[src/rtl/db_cmd_pkg.sv]
// Shared definitions for the debug command sequencer: FSM states, ASCII
// constants and small character helpers. The ACK states exist only when
// DB_WRITE_ACK_EN is defined.
package db_cmd_pkg;

    localparam logic [7:0] CH_P  = 8'h70;  // 'p'
    localparam logic [7:0] CH_R  = 8'h72;  // 'r'
    localparam logic [7:0] CH_G  = 8'h67;  // 'g'
    localparam logic [7:0] CH_H  = 8'h68;  // 'h'
    localparam logic [7:0] CH_SP = 8'h20;  // ' '
    localparam logic [7:0] CH_LF = 8'h0A;  // '\n'
    localparam logic [7:0] CH_CR = 8'h0D;  // '\r'
    localparam logic [7:0] CH_Q  = 8'h3F;  // '?'
    localparam logic [7:0] CH_K  = 8'h4B;  // 'K'

    typedef enum logic [3:0] {
        S_IDLE,
        S_SEP1,
        S_ADDR,
        S_DATA,
        S_MEM,
        S_RESP_HI,
        S_RESP_LO,
        S_RESP_NL,
        S_DRAIN,
        S_ERR_Q,
        S_ERR_NL
`ifdef DB_WRITE_ACK_EN
        ,
        S_ACK_K,
        S_ACK_NL
`endif
    } state_t;

    function automatic logic is_hex(input logic [7:0] c);
        return (c >= 8'h30 && c <= 8'h39) ||
               (c >= 8'h41 && c <= 8'h46) ||
               (c >= 8'h61 && c <= 8'h66);
    endfunction

    // Letters 'a'-'f' and 'A'-'F' share a low nibble of 1..6.
    function automatic logic [3:0] hex2nib(input logic [7:0] c);
        if (c <= 8'h39) return c[3:0];
        else            return c[3:0] + 4'd9;
    endfunction

    function automatic logic [7:0] to_lower(input logic [7:0] c);
        if (c >= 8'h41 && c <= 8'h5A) return c | 8'h20;
        else                          return c;
    endfunction

endpackage

[src/rtl/db_nib2ascii.sv]
// Combinational nibble to uppercase ASCII hex digit.
module db_nib2ascii (
    input  logic [3:0] nib,
    output logic [7:0] ch
);

    // '0'..'9' for 0..9, 'A'..'F' for 10..15
    always_comb begin
        if (nib < 4'd10) ch = 8'h30 + {4'b0000, nib};
        else             ch = 8'h37 + {4'b0000, nib};
    end

endmodule

[src/rtl/db_cmd_sequencer.sv]
// Debug-port command sequencer: parses "p AAAA DD", "r AAAA", "g", "h"
// line commands from the debug UART, drives the RAM load port and returns
// ASCII responses. Optional macro DB_WRITE_ACK_EN adds a "K\n" reply
// after each completed write.
module db_cmd_sequencer
    import db_cmd_pkg::*;
#(
    parameter int ADDR_W   = 16,
    parameter int DATA_W   = 8,
    parameter int MAX_ADIG = ADDR_W / 4
) (
    input  logic              clk,
    input  logic              reset,
    input  logic [7:0]        rx_data,
    input  logic              rx_valid,
    output logic [7:0]        tx_data,
    output logic              tx_valid,
    input  logic              tx_ready,
    output logic              mem_req,
    output logic              mem_we,
    output logic [ADDR_W-1:0] mem_addr,
    output logic [DATA_W-1:0] mem_wdata,
    input  logic              mem_ack,
    input  logic [DATA_W-1:0] mem_rdata,
    output logic              cpu_run,
    output logic              busy,
    output logic              overrun
);

    localparam int CNT_W = $clog2(MAX_ADIG + 1) + 1;

    state_t              state, state_n;
    logic [7:0]          cmd, cmd_n;
    logic [ADDR_W-1:0]   addr, addr_n;
    logic [DATA_W-1:0]   data, data_n;
    logic [CNT_W-1:0]    cnt, cnt_n;
    logic [DATA_W-1:0]   rdata, rdata_n;
    logic                mem_req_n, mem_we_n, cpu_run_n, overrun_n;
    logic [7:0]          hi_ch, lo_ch;
    logic [7:0]          lc;
    logic                hex, parse;
    logic [3:0]          nib;

    db_nib2ascii u_hi (.nib(rdata[7:4]), .ch(hi_ch));
    db_nib2ascii u_lo (.nib(rdata[3:0]), .ch(lo_ch));

    assign mem_addr  = addr;
    assign mem_wdata = data;
    assign lc        = to_lower(rx_data);
    assign hex       = is_hex(rx_data);
    assign nib       = hex2nib(rx_data);
    // '\r' is invisible to the parser
    assign parse     = rx_valid && (rx_data != CH_CR);

    // State and datapath registers; reset clears everything, aborting any
    // memory request or pending transmit
    always_ff @(posedge clk) begin
        if (reset) begin
            state   <= S_IDLE;
            cmd     <= '0;
            addr    <= '0;
            data    <= '0;
            cnt     <= '0;
            rdata   <= '0;
            mem_req <= 1'b0;
            mem_we  <= 1'b0;
            cpu_run <= 1'b0;
            overrun <= 1'b0;
        end else begin
            state   <= state_n;
            cmd     <= cmd_n;
            addr    <= addr_n;
            data    <= data_n;
            cnt     <= cnt_n;
            rdata   <= rdata_n;
            mem_req <= mem_req_n;
            mem_we  <= mem_we_n;
            cpu_run <= cpu_run_n;
            overrun <= overrun_n;
        end
    end

    // Next-state, datapath updates and Moore tx outputs
    always_comb begin
        state_n   = state;
        cmd_n     = cmd;
        addr_n    = addr;
        data_n    = data;
        cnt_n     = cnt;
        rdata_n   = rdata;
        mem_req_n = mem_req;
        mem_we_n  = mem_we;
        cpu_run_n = cpu_run;
        overrun_n = overrun;
        tx_valid  = 1'b0;
        tx_data   = 8'h00;
        busy      = 1'b1;

        unique case (state)
            S_IDLE: begin
                busy = 1'b0;
                if (parse) begin
                    if (lc == CH_P || lc == CH_R || lc == CH_G || lc == CH_H) begin
                        cmd_n   = lc;
                        addr_n  = '0;
                        data_n  = '0;
                        cnt_n   = '0;
                        state_n = S_SEP1;
                    end else if (rx_data != CH_LF) begin
                        state_n = S_DRAIN;
                    end
                end
            end
            S_SEP1: begin
                busy = 1'b0;
                if (parse) begin
                    if (rx_data == CH_SP && (cmd == CH_P || cmd == CH_R))
                        state_n = S_ADDR;
                    else if (rx_data == CH_LF) begin
                        if (cmd == CH_G) begin
                            cpu_run_n = 1'b1;
                            state_n   = S_IDLE;
                        end else if (cmd == CH_H) begin
                            cpu_run_n = 1'b0;
                            state_n   = S_IDLE;
                        end else
                            state_n = S_ERR_Q;
                    end else
                        state_n = S_DRAIN;
                end
            end
            S_ADDR: begin
                busy = 1'b0;
                if (parse) begin
                    if (hex) begin
                        if (cnt == CNT_W'(MAX_ADIG))
                            state_n = S_DRAIN;
                        else begin
                            addr_n = (addr << 4) | ADDR_W'(nib);
                            cnt_n  = cnt + 1'b1;
                        end
                    end else if (rx_data == CH_SP && cnt != '0 && cmd == CH_P) begin
                        cnt_n   = '0;
                        state_n = S_DATA;
                    end else if (rx_data == CH_LF) begin
                        if (cnt != '0 && cmd == CH_R) begin
                            mem_we_n = 1'b0;
                            state_n  = S_MEM;
                        end else
                            state_n = S_ERR_Q;
                    end else
                        state_n = S_DRAIN;
                end
            end
            S_DATA: begin
                busy = 1'b0;
                if (parse) begin
                    if (hex) begin
                        if (cnt == CNT_W'(2))
                            state_n = S_DRAIN;
                        else begin
                            data_n = {data[DATA_W-5:0], nib};
                            cnt_n  = cnt + 1'b1;
                        end
                    end else if (rx_data == CH_LF) begin
                        if (cnt != '0) begin
                            mem_we_n = 1'b1;
                            state_n  = S_MEM;
                        end else
                            state_n = S_ERR_Q;
                    end else
                        state_n = S_DRAIN;
                end
            end
            S_MEM: begin
                // request rises the cycle after entry, drops with the ack
                if (!mem_req)
                    mem_req_n = 1'b1;
                else if (mem_ack) begin
                    mem_req_n = 1'b0;
                    if (mem_we) begin
`ifdef DB_WRITE_ACK_EN
                        state_n = S_ACK_K;
`else
                        state_n = S_IDLE;
`endif
                    end else begin
                        rdata_n = mem_rdata;
                        state_n = S_RESP_HI;
                    end
                end
            end
            S_RESP_HI: begin
                tx_valid = 1'b1;
                tx_data  = hi_ch;
                if (tx_ready) state_n = S_RESP_LO;
            end
            S_RESP_LO: begin
                tx_valid = 1'b1;
                tx_data  = lo_ch;
                if (tx_ready) state_n = S_RESP_NL;
            end
            S_RESP_NL: begin
                tx_valid = 1'b1;
                tx_data  = CH_LF;
                if (tx_ready) state_n = S_IDLE;
            end
            S_DRAIN: begin
                busy = 1'b0;
                if (rx_valid && rx_data == CH_LF) state_n = S_ERR_Q;
            end
            S_ERR_Q: begin
                tx_valid = 1'b1;
                tx_data  = CH_Q;
                if (tx_ready) state_n = S_ERR_NL;
            end
            S_ERR_NL: begin
                tx_valid = 1'b1;
                tx_data  = CH_LF;
                if (tx_ready) state_n = S_IDLE;
            end
`ifdef DB_WRITE_ACK_EN
            S_ACK_K: begin
                tx_valid = 1'b1;
                tx_data  = CH_K;
                if (tx_ready) state_n = S_ACK_NL;
            end
            S_ACK_NL: begin
                tx_valid = 1'b1;
                tx_data  = CH_LF;
                if (tx_ready) state_n = S_IDLE;
            end
`endif
            default: begin
                busy    = 1'b0;
                state_n = S_IDLE;
            end
        endcase

        // bytes arriving while busy are lost; flag it until reset
        if (rx_valid && busy) overrun_n = 1'b1;
    end

endmodule

[config.mk]
export PLATFORM = ihp-sg13g2
export DESIGN_NAME = db_cmd_sequencer
export DESIGN_NICKNAME = d
export VERILOG_FILES = /design/src/rtl/db_cmd_pkg.sv /design/src/rtl/db_nib2ascii.sv /design/src/rtl/db_cmd_sequencer.sv
export SDC_FILE = /design/constraint.sdc
export NUM_CORES = 1
export LEC_CHECK = 0
export BUFFER_PORTS_ARGS = -buffer_cell sg13g2_buf_1
export CORE_MARGIN = 35
export CORE_UTILIZATION = 40
export DETAILED_ROUTE_END_ITERATION = 16
export SLEW_MARGIN = 0
export SYNTH_ARGS = -nofsm -noshare
export SYNTH_HDL_FRONTEND = slang
export SYNTH_SLANG_ARGS = --single-unit
[constraint.sdc]
create_clock -name clk -period 1.59 [get_ports clk]
set_clock_uncertainty 0.05 [all_clocks]
set_input_delay 0.159 -clock clk [delete_from_list [all_inputs] [get_ports clk]]
set_output_delay 0.159 -clock clk [all_outputs]
set_load 0.01 [all_outputs]
# == Word-level counts from Yosys, hierarchy flattened ==
# Index checks and enable logic that the tools add are counted.
# word_totals
ramBits,0
latch_bits,0
mem_count,0
inputBits,21
elab_cells,186
rom_bits,0
ff_bits,52
# classes
n_lt_le_gt_ge,9
bitwise_logic,3
n_reduce_logical,35
n_div,0
n_eq_ne,52
muxes,71
mul,0
shift,0
addsub,6
# ops
cell,count
4-bit two-way mux,36
16-bit two-way mux,5
8-bit by 7-bit equality test with 1-bit output (second input constant),8
8-bit two-way mux,7
2-bit inequality test (second input constant),22
4-bit case mux with 10 select lines,1
16-bit case mux with 2 select lines,1
8-bit case mux with 4 select lines,1
6-bit by 4-bit adder with 7-bit output (first input constant),4
8-bit by 7-bit less-or-equal comparator with 1-bit output (second input constant),3
4-bit by 3-bit equality test with 1-bit output (second input constant),5
8-bit by 7-bit greater-or-equal comparator with 1-bit output (second input constant),2
8-bit by 4-bit inequality test with 1-bit output (second input constant),2
16-bit by 4-bit bitwise OR with 16-bit output,1
8-bit case mux with 2 select lines,1
1-bit two-way mux,15
3-bit inequality test (second input constant),5
14-bit AND reduction,1
4-bit by 2-bit equality test with 1-bit output (second input constant),3
4-bit equality test (second input constant),3
4-bit case mux with 3 select lines,1
6-bit AND reduction,2
1-bit logical AND,11
10-bit AND reduction,1
other kinds (25),35

# == Depth between registers and ports, before layout ==
# Gate-level depths: netlist (run 1).
# depth
depth_word,10
mapped_depth,11
depth_no_buf,7

# == Modules after synthesis ==
# From an unflattened synthesis (run 1), not the netlist that was laid out.
# unflattened
cells_unflattened,421
area_unflattened_um2,6128.4
# modules_own_cells
mod,instances,area_per_inst_um2,cells_per_inst,seq_area_each_um2
db_cmd_sequencer,1,5885.3,395,2547.4
db_nib2ascii,2,121.6,13,0.0

# == Worst setup path after synthesis (run 1) ==
# Ideal clock, no wire load.
# synth_path
path_kind,register to register
from,register cmd[7]
to,register cnt[3]
synth_period_minus_slack_ns,1.439
required_ns,1.414
setup_slack_ns,0.151
arrival_time_ns,1.263
path_stages_with_launch,9
cell_sequence,dfrbpq_1 -> nand3b_1 -> nor4_2 -> nand4_1 -> nand3b_1 -> nand4_1 -> buf_4 -> or4_1 -> a21oi_1
# synth_between
elab_chain_cells,4
# synth_lines
item,line_no,rtl
"start, declared",db_cmd_sequencer.sv:33,"logic [7:0] cmd, cmd_n;"
"start signal, assigned",db_cmd_sequencer.sv:71,cmd <= cmd_n;
8-bit by 7-bit equality test with 1-bit output,db_cmd_sequencer.sv:142,end else if (rx_data == CH_SP && cnt != '0 && cmd == CH_P) begin
1-bit logical AND,db_cmd_sequencer.sv:142,
3-bit inequality test (no source line),n/a,
9-bit AND reduction (no source line),n/a,
"end signal, assigned",db_cmd_sequencer.sv:74,cnt <= cnt_n;
"end, declared",db_cmd_sequencer.sv:36,"logic [CNT_W-1:0] cnt, cnt_n;"
# Every way passes these cells.
# A chain may end at the register's enable or synchronous reset.

# == Worst setup path after layout (run 1) ==
# layout_path
from,register state[0]
to,register state[3]
# layout_between
elab_chain_cells,4
# layout_lines
item,line_no,rtl
"start, declared",db_cmd_sequencer.sv:32,"state_t state, state_n;"
"start signal, assigned",db_cmd_sequencer.sv:70,state <= state_n;
4-bit equality test or 4-bit by 3-bit equality test with 1-bit output (tied branches),db_cmd_sequencer.sv:99,unique case (state)
2-bit OR reduction (no source line),n/a,
2-bit by 1-bit inequality test with 1-bit output (no source line),n/a,
14-bit AND reduction (no source line),n/a,
# Several ways; a longest one is shown, not always the timed one.

==> results of run 1 <==
[state kept, by name, summed over array words and instances (netlist names)]
signal and count:
cmd 8, cnt 4, cpu_run 1, mem_addr 16, mem_req 1, mem_wdata 8, mem_we 1, overrun 1
rdata 8, state 4
[cells in the mapped netlist (4+ instances only)]
| master | instances |
|---|---|
| sg13g2_a21oi_1 | 46 |
| sg13g2_a22oi_1 | 10 |
| sg13g2_and2_1 | 13 |
| sg13g2_and3_1 | 4 |
| sg13g2_buf_1 | 12 |
| sg13g2_buf_2 | 6 |
| sg13g2_buf_4 | 5 |
| sg13g2_buf_8 | 4 |
| sg13g2_dfrbpq_1 | 52 |
| sg13g2_inv_1 | 17 |
| sg13g2_mux2_1 | 10 |
| sg13g2_nand2_1 | 43 |
| sg13g2_nand2b_1 | 22 |
| sg13g2_nand3_1 | 15 |
| sg13g2_nand4_1 | 16 |
| sg13g2_nor2_1 | 41 |
| sg13g2_nor2b_1 | 14 |
| sg13g2_nor3_1 | 9 |
| sg13g2_nor4_1 | 6 |
| sg13g2_o21ai_1 | 34 |
| sg13g2_or4_1 | 6 |
| sg13g2_xnor2_1 | 4 |
[worst paths after layout]
path,startpoint,to,slack [ns],cells past startpoint
worst max-delay path,state[0]$_SDFFE_PP0P_,state[3]$_SDFFE_PP0P_,0.12,8
worst min-delay path,mem_rdata[5],rdata[5]$_SDFFE_PP0P_,0.03,3
worst max register to register,state[0]$_SDFFE_PP0P_,state[3]$_SDFFE_PP0P_,0.12,8
worst min register to register,overrun$_SDFFE_PP0P_,overrun$_SDFFE_PP0P_,0.23,2
[kinds of logic (layout without fill, tap and decap cells)]
group	Yosys count	in the layout	share of synthesized area [%]
AO/OA/AOI/OAI	95	95	15.0
other	2	53	0.241
flip-flops	52	52	42.3
buffers and inverters	46	152	7.02
AND/OR/NAND/NOR	206	206	31.2
XOR/XNOR	5	5	1.20
multiplexers	10	10	3.01
[routing by layer]
metal	GRT usage [%]	up-vias	share of wire, %
Metal5	0	-	0
Metal2	11.9	1447	51
Metal3	8.11	58	47
Metal4	0	0	2.2
Metal1	-	1739	-
[worst max-delay path, delay by kind of cell, from the launching register on]
kind / cells / cell delay [ns]
buffers and inverters: 1 / 0.20
DFF: 1 / 0.24
AOI/OAI and AO/OA: 2 / 0.20
and+or+nand+nor: 5 / 0.65
[stage by stage]
stage	TNS [ns]	cell area, sq um	cells	hold slack, ns	setup slack (ns)
final	0	7170	573	0.0261	0.122
after global routing	0	7170	573	0.00615	0.0105
after CTS	0	7090	568	0.00668	0.00646
after detailed placement	-0.549	6940	555	0.224	-0.0678
after global placement	-0.305	6940	555	0.218	-0.0546
after floorplan	0	6390	467	0.202	0.151
[power by group]
part	switching, uW	total [uW]	internal (uW)
clock	314	531	217
sequential	41.8	1890	1840
combinational	616	1020	405
[layout make-up]
class                   count  area, sq um
fillers                   888         7180
flip-flops and latches     52         2550
tie cells                  53          385
multi-input cells         316         3050
clock buffers               9          131
clock inverters             4         21.8
repair buffers            121          934
inverters                  18         99.8
[repair_timing]
item	4_1_cts	5_1_grt
gates resized for setup	0	8
setup buffers	0	3
hold buffers	0	2
endpoints found under the setup margin	0	19
endpoints found under the hold margin	0	2
==> results.txt, run 1 <==
The run finished with clean final reports. TritonCTS created 9 clock buffers. The critical path endpoint category is a flip-flop. The area enclosed by the die boundary came out at 37100 sq um. Detailed routing placed a total of 300 um of wire on Metal4. TritonCTS built the clock tree.

Of all cell types, the one taking the most synthesized area is sg13g2_dfrbpq_1. The synthesized design contains between 50 and 60 register bits. The fraction of the cycle the final worst path needs came out at 92.3%. The detailed placer's ending HPWL came out at 11000 um.

The tree is rooted in a sg13g2_buf_4. The maximum net fanout on the critical path came out at 7. The global route total overflow came out at 0.

The number of clock sinks is 52. The final wirelength is 13600 um. In this run the count of I/O pins placed on the die edge is 59.

Setup repair after global routing left no endpoint under its margin. The remaining routing DRC violations is 0. The master of the slowest instance on the critical path is sg13g2_dfrbpq_1. In this run the worst hold path is classified as in -> reg. The post-synthesis instance area is 6020 sq um. Leaving out fill and tap cells, the most frequent cells in the layout are 109 x sg13g2_buf_1, 52 x sg13g2_dfrbpq_1, 52 x sg13g2_tiehi, 46 x sg13g2_a21oi_1, 43 x sg13g2_nand2_1. Tap insertion was completed with 0 tapcells. The initial cell density of the core is between 40% and 50%.

In the global route stage, overall resource usage came out at 4.92%. The area share of the largest cell type after synthesis is 42.3%. Setup violations remaining at the end of the flow were counted as 0. The relative slew slack came out at 88.7%. The detailed router put a total of ~6900 um of wire on Metal2. Across the run, the number of max-cap violations was 0. The net count of the finished layout came out at 592. The standard-cell row count is 31.

The number of failing hold endpoints at the final stage came to 0. In the synthesized netlist the dominant register cell turns out to be sg13g2_dfrbpq_1. The worst setup path is launched from a flip-flop.

The first TritonRoute pass finished after 4 iterations. The largest voltage drop on the vdd net came out at about 5.8 mV. The total leakage power came out at 0.465 uW. The routed length per instance came out at 23.7 um.

The clock latency of the later-clocked register in the worst-skew pair came out at 0.24 ns. The critical path goes through buf_1 > nor2b_1 > a22oi_1 > o21ai_1 > or4_1 > and3_1 > and4_1 > nor3_1. The maximum clock frequency came out at 681 MHz. In the detailed route, the total length drawn on Metal3 is 6370 um.

The critical path is of the reg -> reg type. The final period demand of the worst path is 1.47 ns. The initial antenna violation count was 0. Clock-pin slew was measured on the worst setup and hold paths at about 0.060 ns. The number of distinct standard cells referenced by the synthesized netlist is 39. The total vias in the final route is approximately 3200. The required time at the endpoint of the critical path is 1.66 ns. The data arrival time of the critical path is 1.54 ns.

In this run the tool buffered the top-level ports with between 50 and 60 buffer cells. After the first detailed-routing iteration, the DRC count stood at 129. The sequential fraction of the synthesis area came out at 42.3%. The core region is 14300 sq um. The number of global-route vias before repair is 3240. The via density per instance came out at 5.66. No sink is reached through more buffers than the 2 on the longest clock path. Entering global routing, the biggest net connects 9 pins.

The die is 193 um wide. Of the cells placed in the final design, the portion with a size suffix greater than 1 is under 10%. The H-tree was split into 3 levels. The number of max-slew violations in the final report is 0. Dividing the synthesized area by the synthesized cell count gives 14.5 sq um.

Once detail routing completed, the nets flagged for antenna violations numbered 0. The number of max-fanout violations in the final report came out at 0. The number of antenna diodes in the final layout is 0. The cell area power density is 480 nW/um^2. Measured along the y axis, the die boundary spans 193 um. The global-route wire length before repair came out at 20900 um. Summing internal, switching and leakage power gives 3440 uW. The gate count after technology mapping came out at 416. The final core utilization is approximately half.

Ranked by total cell area, the synthesized netlist is headed by sg13g2_dfrbpq_1 42%, sg13g2_a21oi_1 6.9%, sg13g2_nand2_1 5.2%. The largest stage delay on the critical path came out at ~0.24 ns. The synthesis warning total came out at 1.

For the pin with the worst max-slew slack, the measured transition is between 0.2 and 0.3 ns. Leaving out fill and tap cells, the most frequent cell in the layout is sg13g2_buf_1. From synthesis to final layout, the design area changed by 19.0%. The final weighted congestion of routability-driven global placement came out at 0.519.
Power figures use the tool's default switching activity.
==> inputs of run 2 (changes only) <==
Settings changed: CORE_UTILIZATION 40 to 50, PLACE_DENSITY set to 0.73.
==> run 2 against run 1 <==
Combinational power decreased by 4%. Critical path depth unchanged. Worst hold slack improved by 0.0082 ns. Total power decreased by 2.1%. Cell count decreased by 0.70%. Setup slack improved by 0.018 ns. Die area decreased by 13%. Sequential power about the same. Count of clock-buffer cells in the layout unchanged. Wire length decreased by 4.4%. First-iteration DRC count decreased by 28%. Critical path type unchanged.
==> results.txt, run 2 (synthesis gave the netlist of run 1 again) <==
The top cell types in the final layout, fill and taps aside, are 105 x sg13g2_buf_1, 52 x sg13g2_tiehi, 51 x sg13g2_dfrbpq_1, 46 x sg13g2_a21oi_1, 43 x sg13g2_nand2_1. The number of max-slew violations in the final report is 0. After detailed routing, the number of remaining DRC violations is 0. The start of the worst register-to-register path is state[2]$_SDFFE_PP0P_.

The H-tree was split into 3 levels. The slowest stage of the critical path is the sg13g2_dfrbpq_1 cell. The final weighted congestion of routability-driven global placement came out at 0.525. The run finished with clean final reports.

The worst register-to-register path has a depth of 8. For this design the static power due to leakage is 0.296 uW. The detailed-routing wirelength on Metal2 came out at 6250 um. Of the cells placed in the final design, the portion with a size suffix greater than 1 is under 10%. The largest voltage drop on the vdd net is 8.74 mV.

Dividing total power by cell area gives a power density of 472 nW/um^2. The number of clock sinks is 52. The share of total power in sequential cells came out at 56.3%. The relative slew slack is a little under nine tenths.

The routed length on Metal4 came out at between 400 and 500 um. The worst setup path is of the reg -> reg kind. The number of failing hold endpoints at the final stage is 0.

0 antenna diodes ended up in the layout. Buffers inserted during clock tree synthesis total 9. Data on the critical path is required at its endpoint by ~1.7 ns. After the flow finishes, the layout carries non-filler instances totaling 569. The area enclosed by the die boundary came out at approximately 32000 sq um. Walking the worst path, the cells encountered are nor2_2 > buf_1 > and2_1 > nand3b_1 > nand4_1 > buf_4 > or4_1 > a21oi_1. The minimum setup slack among reg-to-reg paths is roughly 0.14 ns. The data arrival time of the critical path is about 1.5 ns.

Max-cap violations in this run came to 0. The initial antenna violation count came out at 0. The maximum net fanout on the critical path came out at 8. The number of global-route vias before repair is around 3400.

The critical path startpoint category is a flip-flop. TritonCTS built the clock tree. The capture endpoint of the worst hold path is rdata[1]$_SDFFE_PP0P_.

From synthesis to final layout, the design area changed by 18.6%. The largest delay contributor family on the critical path is simple AND/OR/NAND/NOR gates. The transition at the pin with the smallest max-transition slack came out at 0.356 ns. The switching share of total power is 27.2%.

The area of the placeable core is 11600 sq um. For this block, the routed nets add up to 13000 um of wire. The number of DRC violations after detailed-routing iteration 0 came out at 93. Combinational cells account for roughly 29% of the total power. The overall fraction of global-route tracks in use came out at under 10%.

The clock network is responsible for 14.6% of the overall power. The total non-filler cell area in the finished layout is 7140 sq um. After detailed routing, the average wire length per cell comes to 22.8 um. The first-pass iteration count of the detailed router is 4. The via density per instance came out at 5.67. The sum of internal, switching and leakage power came out at 3370 uW. The pin count of the biggest net entering global routing came out at 9. The placed cell area came out at 6930 sq um. The maximum buffer depth of the clock tree came out at 2.

The number of port buffers is 57. The capture instance of the worst register-to-register path is cnt[3]$_SDFFE_PP0P_. The fraction of the cycle the final worst path needs is 91.2%.

The maximum clock frequency came out at 690 MHz. The initial cell density of the core came out at a little over half. The number of max-fanout violations in the final report is 0. The clock latency of the later-clocked register in the worst-skew pair is 0.24 ns. The critical hold path startpoint is mem_rdata[1].

The library cell used most frequently in the layout, excluding fill and tap cells, is sg13g2_buf_1. In the final design database the tool counted slightly below 600 nets. The internal cell power is 2450 uW. The buffer and inverter count on the worst path is 2. The die outline height is between 150 and 200 um. The largest stage delay on the critical path came out at between 0.2 and 0.3 ns.

The tree is rooted in a sg13g2_buf_4. The number of cells on the worst hold path came out at 3. Row generation in the floorplan step produced 28 rows.

The final period demand of the worst path is 1.45 ns. The register with the most flip-flops in the layout has 16 of them. The global route total overflow is 0. In this run the horizontal extent of the chip is 180 um. The routed length on Metal3 is 6330 um. The antenna violation net count after detailed routing came out at 0.

The worst setup path is captured at a flip-flop. The first global-routing pass estimated just over 20000 um of wire. The number of I/O pins is 59. The switching power is between 900 and 1000 uW. The cell total after placement came out at roughly 550. The number of tap cells inserted came out at 0. The clock slew seen by the registers of the worst setup and hold paths is 0.05 ns. The final core utilization is approximately 60%. The setup-violating endpoint count in the final report came out at 0. The tightest min-delay check is of the in -> reg type.

The HPWL after detailed placement is 10800 um. For this block, the via count after detailed routing is 3226.
## run 2: worst max path at each step
stage | start | endpoint | slack, ns | depth (start not counted)
4_1_cts | state[0]$_SDFFE_PP0P_ | busy | 0.03 | 6
6_report | state[2]$_SDFFE_PP0P_ | cnt[3]$_SDFFE_PP0P_ | 0.14 | 8
2_1_floorplan | cmd[7]$_SDFFE_PP0P_ | cnt[3]$_SDFFE_PP0P_ | 0.15 | 8
3_5_place_dp | rx_data[2] | mem_addr[13]$_SDFFE_PP0P_ | -0.04 | 9
5_1_grt | cmd[7]$_SDFFE_PP0P_ | cnt[3]$_SDFFE_PP0P_ | -0.005 | 8
3_3_place_gp | rx_data[2] | mem_addr[10]$_SDFFE_PP0P_ | 0.02 | 9
## run 2: final cells by class
type                            count  area (sq um)
Fill cell                         664          4440
Multi-Input combinational cell    316          3040
Sequential cell                    52          2550
Timing Repair Buffer              117           913
Tie cell                           53           385
Clock buffer                        9           131
Inverter                           18          99.8
Clock inverter                      4          21.8
## run 2: what timing repair did
| action | 4_1_cts | 5_1_grt |
|---|---|---|
| setup endpoints to repair | 0 | 21 |
| endpoints found under the hold margin | 0 | 1 |
| setup buffers | 0 | 4 |
| hold buffers | 0 | 1 |
| gates resized for setup | 0 | 5 |
## run 2: layer usage
metal | GRT usage, % | part of all wire [%]
Metal2 | 13.0 | 48
Metal4 | 0 | 3.2
Metal5 | 0 | 0
Metal3 | 9.79 | 49
## run 2: worst register-to-register path, delay by kind of cell (launching register included)
family	cells	stage delay (ns)
AND/OR/NAND/NOR	5	0.66
buffers and inverters	2	0.27
flip-flops	1	0.26
AO/OA/AOI/OAI	1	0.08
## run 2: power groups by stage
stage	clock network [uW]	registers, uW	logic [uW]
finish	493	1900	978
global route	567	1900	1080
CTS	521	1890	946
detailed placement	0	1920	943
global placement	0	1920	933
floorplan	0	1890	729
## run 2: stage by stage
| stage | hold WS (ns) | setup slack [ns] | setup TNS [ns] |
|---|---|---|---|
| after floorplan | 0.202 | 0.151 | 0 |
| after global placement | 0.217 | 0.0182 | 0 |
| after detailed placement | 0.225 | -0.0363 | -0.180 |
| after CTS | 0.0150 | 0.0299 | 0 |
| after global routing | 0.00718 | -0.00500 | -0.00500 |
| final | 0.0342 | 0.140 | 0 |
